[src/rtl/e203_lp_pkg.sv]
// ---------------------------------------------------------------------------
// e203_lp_pkg
// Shared types and widths for the E203 low-power sequencer.
//   lp_state_e    : 2-bit sequencer state (RUN/DRAIN/SLEEP/WAKE)
//   LP_DRAIN_CW   : drain timeout counter width
//   LP_WAKE_CW    : wake settle counter width
//   LP_SLEEP_CW   : sleep-cycle performance counter width
//   lp_all_idle() : true when every drained unit reports idle
// ---------------------------------------------------------------------------
package e203_lp_pkg;

  typedef enum logic [1:0] {
    LP_RUN   = 2'd0,
    LP_DRAIN = 2'd1,
    LP_SLEEP = 2'd2,
    LP_WAKE  = 2'd3
  } lp_state_e;

  localparam int LP_DRAIN_CW = 8;
  localparam int LP_WAKE_CW  = 4;
  localparam int LP_SLEEP_CW = 16;

  function automatic logic lp_all_idle(input logic exu, input logic lsu, input logic biu);
    return exu & lsu & biu;
  endfunction

endpackage

[src/rtl/e203_lp_satcnt.sv]
// ---------------------------------------------------------------------------
// e203_lp_satcnt
// Saturating up-counter with synchronous clear (clear beats increment).
//   clk   in  : clock
//   rst_n in  : asynchronous active-low reset
//   inc   in  : count up by one this cycle (held at all-ones once reached)
//   clr   in  : return to zero this cycle
//   cnt   out : registered count
// ---------------------------------------------------------------------------
module e203_lp_satcnt #(
  parameter int W = 16
) (
  input  logic         clk,
  input  logic         rst_n,
  input  logic         inc,
  input  logic         clr,
  output logic [W-1:0] cnt
);

  localparam logic [W-1:0] CNT_ONE = {{(W-1){1'b0}}, 1'b1};
  localparam logic [W-1:0] CNT_MAX = {W{1'b1}};

  // Count register: clear first, then saturating increment.
  always_ff @(posedge clk or negedge rst_n) begin
    if (!rst_n) begin
      cnt <= {W{1'b0}};
    end else if (clr) begin
      cnt <= {W{1'b0}};
    end else if (inc && (cnt != CNT_MAX)) begin
      cnt <= cnt + CNT_ONE;
    end else begin
      cnt <= cnt;
    end
  end

endmodule

[src/rtl/e203_lp_seq.sv]
// ---------------------------------------------------------------------------
// e203_lp_seq
// Low-power sequencer: drains EXU/LSU/BIU on a WFI request, asserts core_wfi
// to gate the IFU clock, and on wake holds off sleep for a settle window.
//   clk, rst_n          : always-on clock, asynchronous active-low reset
//   wfi_req             : level WFI request from commit
//   wake_evt, dbg_mode  : wake sources; both block and end sleep
//   exu/lsu/biu_idle    : unit idle indications sampled during DRAIN
//   sleep_cnt_clr       : clears sleep_cycles
//   core_wfi            : WFI toward the clock controller
//   wfi_ack/wfi_abort   : one-cycle pulses for sleep entry / rejection
//   wake_done           : one-cycle pulse on return to RUN
//   lp_state            : current state for debug
//   sleep_cycles        : saturating SLEEP cycle count
// ---------------------------------------------------------------------------
module e203_lp_seq
  import e203_lp_pkg::*;
#(
  parameter int DRAIN_TMO = 255,
  parameter int WAKE_DLY  = 2
) (
  input  logic        clk,
  input  logic        rst_n,
  input  logic        wfi_req,
  input  logic        wake_evt,
  input  logic        dbg_mode,
  input  logic        exu_idle,
  input  logic        lsu_idle,
  input  logic        biu_idle,
  input  logic        sleep_cnt_clr,
  output logic        core_wfi,
  output logic        wfi_ack,
  output logic        wfi_abort,
  output logic        wake_done,
  output logic [1:0]  lp_state,
  output logic [15:0] sleep_cycles
);

  localparam logic [LP_DRAIN_CW-1:0] DRAIN_LAST = LP_DRAIN_CW'(DRAIN_TMO - 1);
  localparam logic [LP_WAKE_CW-1:0]  WAKE_LOAD  = LP_WAKE_CW'(WAKE_DLY - 1);

  lp_state_e              r_state;
  lp_state_e              w_next_state;
  logic [LP_DRAIN_CW-1:0] r_drain_cnt;
  logic [LP_DRAIN_CW-1:0] w_drain_cnt;
  logic [LP_WAKE_CW-1:0]  r_wake_cnt;
  logic [LP_WAKE_CW-1:0]  w_wake_cnt;
  logic                   w_ack;
  logic                   w_abort;
  logic                   w_done;
  logic                   w_wake_src;
  logic                   r_core_wfi;
  logic                   r_wfi_ack;
  logic                   r_wfi_abort;
  logic                   r_wake_done;

  assign w_wake_src = wake_evt | dbg_mode;

  // Next-state, counter and pulse decode.
  always_comb begin
    w_next_state = r_state;
    w_drain_cnt  = r_drain_cnt;
    w_wake_cnt   = r_wake_cnt;
    w_ack        = 1'b0;
    w_abort      = 1'b0;
    w_done       = 1'b0;
    case (r_state)
      LP_RUN: begin
        if (wfi_req && w_wake_src) begin
          w_abort = 1'b1;
        end else if (wfi_req) begin
          w_next_state = LP_DRAIN;
          w_drain_cnt  = {LP_DRAIN_CW{1'b0}};
        end else begin
          w_next_state = LP_RUN;
        end
      end
      LP_DRAIN: begin
        // A wake in the same cycle as all-idle must win, so it is tested first.
        if (w_wake_src || !wfi_req) begin
          w_next_state = LP_RUN;
          w_abort      = 1'b1;
        end else if (lp_all_idle(exu_idle, lsu_idle, biu_idle)) begin
          w_next_state = LP_SLEEP;
          w_ack        = 1'b1;
        end else if (r_drain_cnt == DRAIN_LAST) begin
          w_next_state = LP_RUN;
          w_abort      = 1'b1;
        end else begin
          w_drain_cnt = r_drain_cnt + {{(LP_DRAIN_CW-1){1'b0}}, 1'b1};
        end
      end
      LP_SLEEP: begin
        if (w_wake_src) begin
          w_next_state = LP_WAKE;
          w_wake_cnt   = WAKE_LOAD;
        end else begin
          w_next_state = LP_SLEEP;
        end
      end
      LP_WAKE: begin
        // Requests and wake sources are deliberately ignored while settling.
        if (r_wake_cnt == {LP_WAKE_CW{1'b0}}) begin
          w_next_state = LP_RUN;
          w_done       = 1'b1;
        end else begin
          w_wake_cnt = r_wake_cnt - {{(LP_WAKE_CW-1){1'b0}}, 1'b1};
        end
      end
      default: begin
        w_next_state = LP_RUN;
      end
    endcase
  end

  // State, counters and registered outputs.
  always_ff @(posedge clk or negedge rst_n) begin
    if (!rst_n) begin
      r_state     <= LP_RUN;
      r_drain_cnt <= {LP_DRAIN_CW{1'b0}};
      r_wake_cnt  <= {LP_WAKE_CW{1'b0}};
      r_core_wfi  <= 1'b0;
      r_wfi_ack   <= 1'b0;
      r_wfi_abort <= 1'b0;
      r_wake_done <= 1'b0;
    end else begin
      r_state     <= w_next_state;
      r_drain_cnt <= w_drain_cnt;
      r_wake_cnt  <= w_wake_cnt;
      r_core_wfi  <= (w_next_state == LP_SLEEP);
      r_wfi_ack   <= w_ack;
      r_wfi_abort <= w_abort;
      r_wake_done <= w_done;
    end
  end

  e203_lp_satcnt #(.W(LP_SLEEP_CW)) u_sleep_cnt (
    .clk   (clk),
    .rst_n (rst_n),
    .inc   (r_state == LP_SLEEP),
    .clr   (sleep_cnt_clr),
    .cnt   (sleep_cycles)
  );

  assign core_wfi  = r_core_wfi;
  assign wfi_ack   = r_wfi_ack;
  assign wfi_abort = r_wfi_abort;
  assign wake_done = r_wake_done;
  assign lp_state  = r_state;

endmodule

[config.mk]
export PLATFORM = asap7
export DESIGN_NAME = e203_lp_seq
export DESIGN_NICKNAME = d
export VERILOG_FILES = /design/src/rtl/e203_lp_pkg.sv /design/src/rtl/e203_lp_satcnt.sv /design/src/rtl/e203_lp_seq.sv
export SDC_FILE = /design/constraint.sdc
export NUM_CORES = 1
export LEC_CHECK = 0
export BUFFER_PORTS_ARGS = -buffer_cell BUFx3_ASAP7_75t_R
export CELL_PAD_IN_SITES_DETAIL_PLACEMENT = 1
export CELL_PAD_IN_SITES_GLOBAL_PLACEMENT = 1
export CORE_ASPECT_RATIO = 2
export CORE_MARGIN = 3
export CORE_UTILIZATION = 46
export CORNER = TC
export CTS_BUF_LIST = BUFx4_ASAP7_75t_R BUFx8_ASAP7_75t_R BUFx16f_ASAP7_75t_R
export DETAILED_ROUTE_END_ITERATION = 12
export PLACE_DENSITY = 0.88
export SETUP_SLACK_MARGIN = 30.0
export SLEW_MARGIN = 20
export SYNTH_ARGS = -nofsm -noshare
export SYNTH_HDL_FRONTEND = slang
export SYNTH_SLANG_ARGS = --single-unit
[constraint.sdc]
# times in ps, capacitances in fF
create_clock -name clk -period 310 [get_ports clk]
set_input_delay 62 -clock clk [delete_from_list [all_inputs] [get_ports clk]]
set_output_delay 62 -clock clk [all_outputs]
set_load 1 [all_outputs]
[asap7_excerpts/config.mk]
# From asap7/config.mk (excerpt)
# A value set with ?= is a default, which the design's own settings replace.
export DONT_USE_CELLS          = *x1p*_ASAP7* *xp*_ASAP7*
export DONT_USE_CELLS          += SDF* ICG*
export IO_PLACER_H             ?= M4
export IO_PLACER_V             ?= M5
export MIN_ROUTING_LAYER       ?= M2
export MIN_CLK_ROUTING_LAYER   ?= M4
export MAX_ROUTING_LAYER       ?= M7
[asap7_excerpts/tech.lef]
# From asap7/lef/asap7_tech_1x_201209.lef (excerpt)
LAYER M2
  TYPE ROUTING ;
  DIRECTION HORIZONTAL ;
  WIDTH 0.018 ;
  PITCH 0.045 0.036 ;
END M2
LAYER M3
  TYPE ROUTING ;
  DIRECTION VERTICAL ;
  PITCH 0.036 ;
  WIDTH 0.018 ;
END M3
LAYER M4
  TYPE ROUTING ;
  DIRECTION HORIZONTAL ;
  PITCH 0.048 ;
  WIDTH 0.024 ;
END M4
LAYER M5
  TYPE ROUTING ;
  DIRECTION VERTICAL ;
  PITCH 0.048 ;
  WIDTH 0.024 ;
END M5
LAYER M6
  TYPE ROUTING ;
  DIRECTION HORIZONTAL ;
  PITCH 0.064 ;
  WIDTH 0.032 ;
END M6
LAYER M7
  TYPE ROUTING ;
  DIRECTION VERTICAL ;
  PITCH 0.064 ;
  WIDTH 0.032 ;
  TYPE ROUTING ;
  DIRECTION VERTICAL ;
END M7
# From asap7/lef/asap7sc7p5t_28_R_1x_220121a.lef (excerpt)
SITE asap7sc7p5t
  CLASS CORE ;
  SIZE 0.054 BY 0.270 ;
END asap7sc7p5t
[asap7_excerpts/setRC.tcl]
# From asap7/setRC.tcl (excerpt)
# kohm/um and fF/um, for estimates until the routed wires are extracted.
set_layer_rc -layer M2 -resistance 4.62311E-02 -capacitance 1.84542E-01
set_layer_rc -layer M3 -resistance 3.63251E-02 -capacitance 1.53955E-01
set_layer_rc -layer M4 -resistance 2.03083E-02 -capacitance 1.89434E-01
set_layer_rc -layer M5 -resistance 1.93005E-02 -capacitance 1.71593E-01
set_layer_rc -layer M6 -resistance 1.18619E-02 -capacitance 1.76146E-01
set_layer_rc -layer M7 -resistance 1.25311E-02 -capacitance 1.47030E-01
set_wire_rc -signal -resistance 3.23151E-02 -capacitance 1.73323E-01
set_wire_rc -clock -resistance 5.13971E-02 -capacitance 1.44549E-01
[asap7_excerpts/cells.lib]
/* Parts of the Liberty data used for synthesis and timing (excerpt, values as in the source). It
   holds, for a selection of cell families, the type with the most total area after synthesis. Some
   cells of the worst setup path after synthesis are included. Some of that path's arcs have their
   delay table, in full. Where several tables fit an arc's edges, the slowest sets its delay; tables
   that set no delay on this path are left out. Further tables are examples, with their first few
   index points only. Units and nominal conditions, the same in each file, are given once. Other
   cells, attributes and tables are omitted. */
/* asap7/lib/NLDM/asap7sc7p5t_AO_RVT_TT_nldm_211120.lib.gz */
library (asap7sc7p5t_AO_RVT_TT_nldm_211120) {
  delay_model : table_lookup;
  capacitive_load_unit (1,ff);
  leakage_power_unit : "1pW";
  time_unit : "1ps";
  voltage_unit : "1V";
  nom_temperature : 25;
  nom_voltage : 0.7;
  operating_conditions (PVT_0P7V_25C) {
    process : 1;
    temperature : 25;
    voltage : 0.7;
  }
  lu_table_template (delay_template_7x7_x1) {
    variable_1 : input_net_transition;
    variable_2 : total_output_net_capacitance;
  }
  cell (AOI211x1_ASAP7_75t_R) {
    area : 0.17496;
    pin (Y) {
      direction : output;
      function : "(!A1 * !B * !C) + (!A2 * !B * !C)";
      timing () {
        related_pin : "B";
        timing_sense : negative_unate;
        timing_type : combinational;
        when : "(!A1 * A2 * !C)";
        cell_rise (delay_template_7x7_x1) {
          index_1 ("5, 10, 20, 40, 80, 160, 320");
          index_2 ("0.72, 1.44, 2.88, 5.76, 11.52, 23.04, 46.08");
          values ( \
            "12.9564, 17.1978, 25.5818, 42.2558, 75.5367, 142.042, 275.055", \
            "14.2052, 18.4741, 26.8964, 43.6016, 76.8859, 143.404, 276.43", \
            "16.6929, 21.0094, 29.4314, 46.1178, 79.5266, 145.912, 278.906", \
            "20.1938, 25.3675, 34.4912, 51.2719, 84.687, 151.073, 284.113", \
            "25.2156, 31.6487, 42.6199, 61.351, 94.9702, 160.942, 294.46", \
            "31.5902, 40.0494, 54.1154, 77.2343, 114.653, 182.498, 314.935", \
            "39.9903, 51.1003, 69.4549, 99.2544, 145.014, 222.371, 355.777" \
          );
        }
      }
    }
    pin (A1) {
      direction : input;
      capacitance : 0.821352;
    }
    pin (A2) {
      direction : input;
      capacitance : 0.905058;
    }
    pin (B) {
      direction : input;
      capacitance : 0.880672;
    }
    pin (C) {
      direction : input;
      capacitance : 0.96419;
    }
  }
}
/* asap7/lib/NLDM/asap7sc7p5t_INVBUF_RVT_TT_nldm_220122.lib.gz */
library (asap7sc7p5t_INVBUF_RVT_TT_nldm_211120) {
  cell (INVx1_ASAP7_75t_R) {
    area : 0.04374;
    leakage_power () {
      value : 51.1588;
    }
    pin (Y) {
      direction : output;
      function : "!A";
    }
    pin (A) {
      direction : input;
      capacitance : 0.619928;
    }
  }
}
/* asap7/lib/NLDM/asap7sc7p5t_SEQ_RVT_TT_nldm_220123.lib */
library (asap7sc7p5t_SEQ_RVT_TT_nldm_220123) {
  lu_table_template (delay_template_7x7) {
    variable_1 : input_net_transition;
    variable_2 : total_output_net_capacitance;
  }
  power_lut_template (passive_power_template_7x1) {
    variable_1 : input_transition_time;
  }
  cell (DFFASRHQNx1_ASAP7_75t_R) {
    area : 0.37908;
    leakage_power () {
      value : 288.555;
    }
    pin (QN) {
      direction : output;
      function : "IQN";
      timing () {
        related_pin : "CLK";
        timing_sense : non_unate;
        timing_type : rising_edge;
        cell_fall (delay_template_7x7) {
          index_1 ("5, 10, 20, 40, 80, 160, 320");
          index_2 ("0.72, 1.44, 2.88, 5.76, 11.52, 23.04, 46.08");
          values ( \
            "52.3163, 58.133, 67.2161, 80.6453, 102.26, 141.037, 216.121", \
            "54.0278, 59.8579, 68.9454, 82.3745, 103.994, 142.767, 217.848", \
            "57.3852, 63.2169, 72.3062, 85.7377, 107.359, 146.133, 221.215", \
            "63.0432, 68.8819, 77.9739, 91.4094, 113.046, 151.79, 226.828", \
            "71.2421, 77.1001, 86.1947, 99.6339, 121.274, 160.028, 235.072", \
            "82.509, 88.3227, 97.4044, 110.844, 132.466, 171.227, 246.26", \
            "97.6352, 103.419, 112.47, 125.896, 147.549, 186.348, 261.403" \
          );
        }
      }
    }
    pin (CLK) {
      direction : input;
      capacitance : 0.462899;
      internal_power () {
        when : "(!D * !RESETN * !SETN * !QN)";
        rise_power (passive_power_template_7x1) {
          index_1 ("5, 10, 20");
          values ( \
            "0.267014, 0.264108, 0.259228" \
          );
        }
      }
    }
    pin (D) {
      direction : input;
      capacitance : 0.561679;
    }
    pin (RESETN) {
      direction : input;
      capacitance : 0.73979;
    }
    pin (SETN) {
      direction : input;
      capacitance : 1.07945;
    }
    ff (IQN,IQNN) {
      clear : "!SETN";
      clocked_on : "CLK";
      next_state : "!D";
      preset : "!RESETN";
    }
  }
}
/* asap7/lib/NLDM/asap7sc7p5t_SIMPLE_RVT_TT_nldm_211120.lib.gz */
library (asap7sc7p5t_SIMPLE_RVT_TT_nldm_211120) {
  power_lut_template (power_template_7x7_x1) {
    variable_1 : input_transition_time;
    variable_2 : total_output_net_capacitance;
  }
  cell (OR3x1_ASAP7_75t_R) {
    area : 0.08748;
    leakage_power () {
      value : 98.7865;
    }
    pin (Y) {
      direction : output;
      function : "(A) + (B) + (C)";
      internal_power () {
        related_pin : "C";
        rise_power (power_template_7x7_x1) {
          index_1 ("5, 10, 20");
          index_2 ("0.72, 1.44");
          values ( \
            "0.0965984, 0.10064", \
            "0.0930368, 0.0970033", \
            "0.0893297, 0.0924312" \
          );
        }
      }
    }
    pin (A) {
      direction : input;
      capacitance : 0.591509;
    }
    pin (B) {
      direction : input;
      capacitance : 0.553062;
    }
    pin (C) {
      direction : input;
      capacitance : 0.553348;
    }
  }
}
# [Use of the excerpt's cells after synthesis]
[synth_cell_usage] lib_cell="DFFASRHQNx1" count=34 total_area_um2=12.889
[synth_cell_usage] lib_cell="OR3x1" count=17 total_area_um2=1.487
[synth_cell_usage] lib_cell="INVx1" count=32 total_area_um2=1.400
[synth_cell_usage] lib_cell="AOI211x1" count=4 total_area_um2=0.700
[synth_cell_usage] lib_cell="types not in the excerpt (29)" count=126 total_area_um2=13.589
[synth_cell_usage] lib_cell="total" count=213 total_area_um2=30.064

# [Cell delays on the worst setup path before layout]
# No wires, ideal clock.
[synth_path_start] path_kind="reg2reg" launch_clock_arrival_ps=0.0
[synth_arcs] lib_cell="DFFASRHQNx1" arc="CLK -> QN" edges="rise -> fall" input_slew_ps=0.0 fanout=5 load_fF=3.24 arc_delay_ps=67.2
[synth_arcs] lib_cell="OR4x1" arc="C -> Y" edges="fall -> fall" input_slew_ps=40.4 fanout=1 load_fF=1.20 arc_delay_ps=45.7
[synth_arcs] lib_cell="BUFx6f" arc="A -> Y" edges="fall -> fall" input_slew_ps=17.7 fanout=9 load_fF=6.00 arc_delay_ps=22.8
[synth_arcs] lib_cell="OR5x2" arc="E -> Y" edges="fall -> fall" input_slew_ps=11.6 fanout=5 load_fF=4.10 arc_delay_ps=65.8
[synth_arcs] lib_cell="OA31x2" arc="A3 -> Y" edges="fall -> fall" input_slew_ps=30.1 fanout=1 load_fF=0.88 arc_delay_ps=29.0
[synth_arcs] lib_cell="AOI211x1" arc="B -> Y" edges="fall -> rise" input_slew_ps=11.8 fanout=1 load_fF=0.56 arc_delay_ps=13.7
[synth_capture] t_arrival_ps=244.2 required_time_ps=282.4 path_slack_ps=38.2

==> flow_summary.ini <==
[power_and_ir_drop]
total_power_mw = 0.281
ir_worst_vdd_mv = 5.02
p_leak_nw = 27.6
power_density_mw_per_mm2 = 7530

[clock_tree]
cts_sinks = 34
cts_hold_buf = 0
cts_tree = built
cts-resized-gates = 0
root_buffer = BUFx4
clk_latency_ps = 54
path_clk_slew_ps = 20
cts_buffers = 5
clockBufferDepth = 2
htreeDepth = 2

[timing]
setup_viol = 0
rsz0062_at_grt = no
setup_tns_ps = 0
worstMarginPinSlew_ps = 102
finalHoldViolations = 0
slew_headroom_pct = 68.0
finalMaxSlewViolations = 0
period_minus_slack_ps = 276
max_freq_mhz = 3630
finClkSkew_ps = 2.94
fin_crit_sh_pct = 88.9

[yosys]
yosysMostFrequentCell = DFFASRHQNx1
synth.top_cell.area_share_pct = 42.9
syn_avg_cell_area_um2 = 0.141
synth_top_area_cell = DFFASRHQNx1
synth_seq_area_share_pct = 42.9
netlist_top_cells_area = DFFASRHQNx1 (43%), OR3x1 (4.9%), INVx1 (4.7%), AND3x1 (3.5%), NOR2x1 (3.5%)
synth_common_cells = DFFASRHQNx1 (34), INVx1 (32), OR3x1 (17), AND3x1 (12), NOR2x1 (12)
async_reset_ff_share_pct = 100
yosys_warnings = 1
synth_cell_types = 33
yosys_register_bits = 34
syn-cell-area_um2 = 30.1
synth_flop_cell = DFFASRHQNx1
syn_inst = 213

[grt]
grt_usage_pct = 4.32
grt_pass1_wl_um = 1150
grt_overflow_total = 0
grt_max_degree = 35
grt_pass1_vias = 2311

[worst_setup_path]
cp_cell_sequence = OR4x1, OR3x2, NAND3x1, AND3x2
critPathKind = flop to flop
cp-end-kind = flop
required_ps = 347
r2r_cells = 4
critPathLaunchType = flop
cp.arrival_ps = 312
critPathMaxFanout = 7
crit_path_max_incr_delay_ps = 78
critical-path-slowest-cell = DFFASRHQNx1

[run]
max-cap-violations = 0

[routing]
first_pass_iters = 3
m4_length_um = 65
wl_m2_um = 212
drt_drc_violations_left = 0
wl_um = 724
wl_per_cell_um = 1.97
ant_nets = 0
drt_iter0_drc = 39
detail_route.vias_per_cell = 6.14
wl_m3_um = 425
vias = 2254

[finish]
drive_gt1_share_pct = 30.5
final_nets = 294
area_growth_syn_to_layout_pct = 24.2
num_antenna_cells = 0
postLayoutCoreUtil_pct = 59.5

[place]
port_buffers = 30
dp_hpwl_um = 595
gp_congestion = 0.493

[die]
dieArea_um2 = 204
io_pins = 31
die_x_um = 11.7
die_h_um = 17.4
core_um2 = 62.8
num_rows = 41
start_util_pct = 47.9

[status]
status = finished, final reports clean

[worst_hold_path]
min-delay-path-class = primary input to asynchronous set/reset pin
-- report_power, final --
part | switching (mW) | total [mW] | internal, mW
clock | 0.0423 | 0.0787 | 0.0364
combinational | 0.0403 | 0.0743 | 0.0340
sequential | 0.0228 | 0.128 | 0.105
total | 0.105 | 0.281 | 0.176
-- placed cells by master (no fill, tap or decap), types with 2 or more instances in the layout --
master and count:
AO21x1 9, BUFx3 42, NOR3x1 4, OR4x1 10, AOI211x1 4, NAND3x1 2
OA21x2 7, NOR2x1 12, AO31x2 4, AND2x2 3, INVx1 32, OAI21x1 5
AND4x1 3, AND5x1 4, AND3x1 12, OR3x1 17, OA211x2 8, NAND2x1 8
OR2x2 6, OR5x1 2, BUFx4 6, AND3x2 2, AOI21x1 5, TIEHIx1 34
DFFASRHQNx1 34, OA31x2 3
-- per-stage QoR --
step	std cells	setup WS, ps	cell area (um2)	hold WS [ps]
2_1_floorplan	246	38.2	31.5	40.8
3_3_place_gp	359	43.2	36.6	61.5
3_5_place_dp	359	39.5	36.6	63.4
4_1_cts	367	36.7	37.4	17.4
5_1_grt	367	32.2	37.4	18.1
6_report	367	34.5	37.4	17.1
-- routing by layer --
layer / track usage (%) / vias to the layer above / share of wire [%]
M3: 10.6 / 112 / 59
M1: - / 857 / -
M2: 6.96 / 1270 / 29
M5: 1.20 / 0 / 2.9
M7: 0 / - / 0
M6: 0 / 0 / 0
M4: 1.82 / 15 / 9.0
-- registers in the layout (all words and copies together) (netlist names) --
register	cells
wfi_abort	1
u_sleep_cnt.cnt	16
r_drain_cnt	8
r_wake_cnt	4
core_wfi	1
lp_state	2
wfi_ack	1
wake_done	1
-- worst max-delay path: cells and delay by family (launching register included) --
family,cells,cell delay (ps)
DFF,1,78
and+or+nand+nor,4,178
-- cell families (layout without fill, tap and decap cells) --
family,count (synthesis),after routing,synth area share (%)
flip-flops,34,34,42.9
AND/OR/NAND/NOR,88,88,28.7
other,1,34,0.145
buffers and inverters,43,82,7.90
AO/OA/AOI/OAI,47,47,20.4
-- layout make-up --
type	instances	area [um2]
fill	481	25.4
clock buffer	6	0.612
timing repair buffer	42	3.67
inverter	33	1.46
multi-input combinational	135	14.8
sequential	34	12.9
tie	34	1.49
clock inverter	1	0.0875
tap	82	2.39
-- repair_timing --
item / CTS / global route
hold endpoints to repair: 0 / 0
setup buffers: 1 / 0
setup endpoints to repair: 1 / 0
-- path summary, 6_finish.rpt --
path                                     from                   to  slack (ps)
max in group asynchronous               rst_n   u_sleep_cnt.cnt[9]         267
hold reg to reg                 r_wake_cnt[3]        r_wake_cnt[3]          63
setup reg to reg           u_sleep_cnt.cnt[9]   u_sleep_cnt.cnt[4]          34
hold / removal                          rst_n  u_sleep_cnt.cnt[11]          17
min in group clk                sleep_cnt_clr   u_sleep_cnt.cnt[9]          28
setup / recovery           u_sleep_cnt.cnt[9]   u_sleep_cnt.cnt[4]          34
Power figures use the tool's default switching activity.
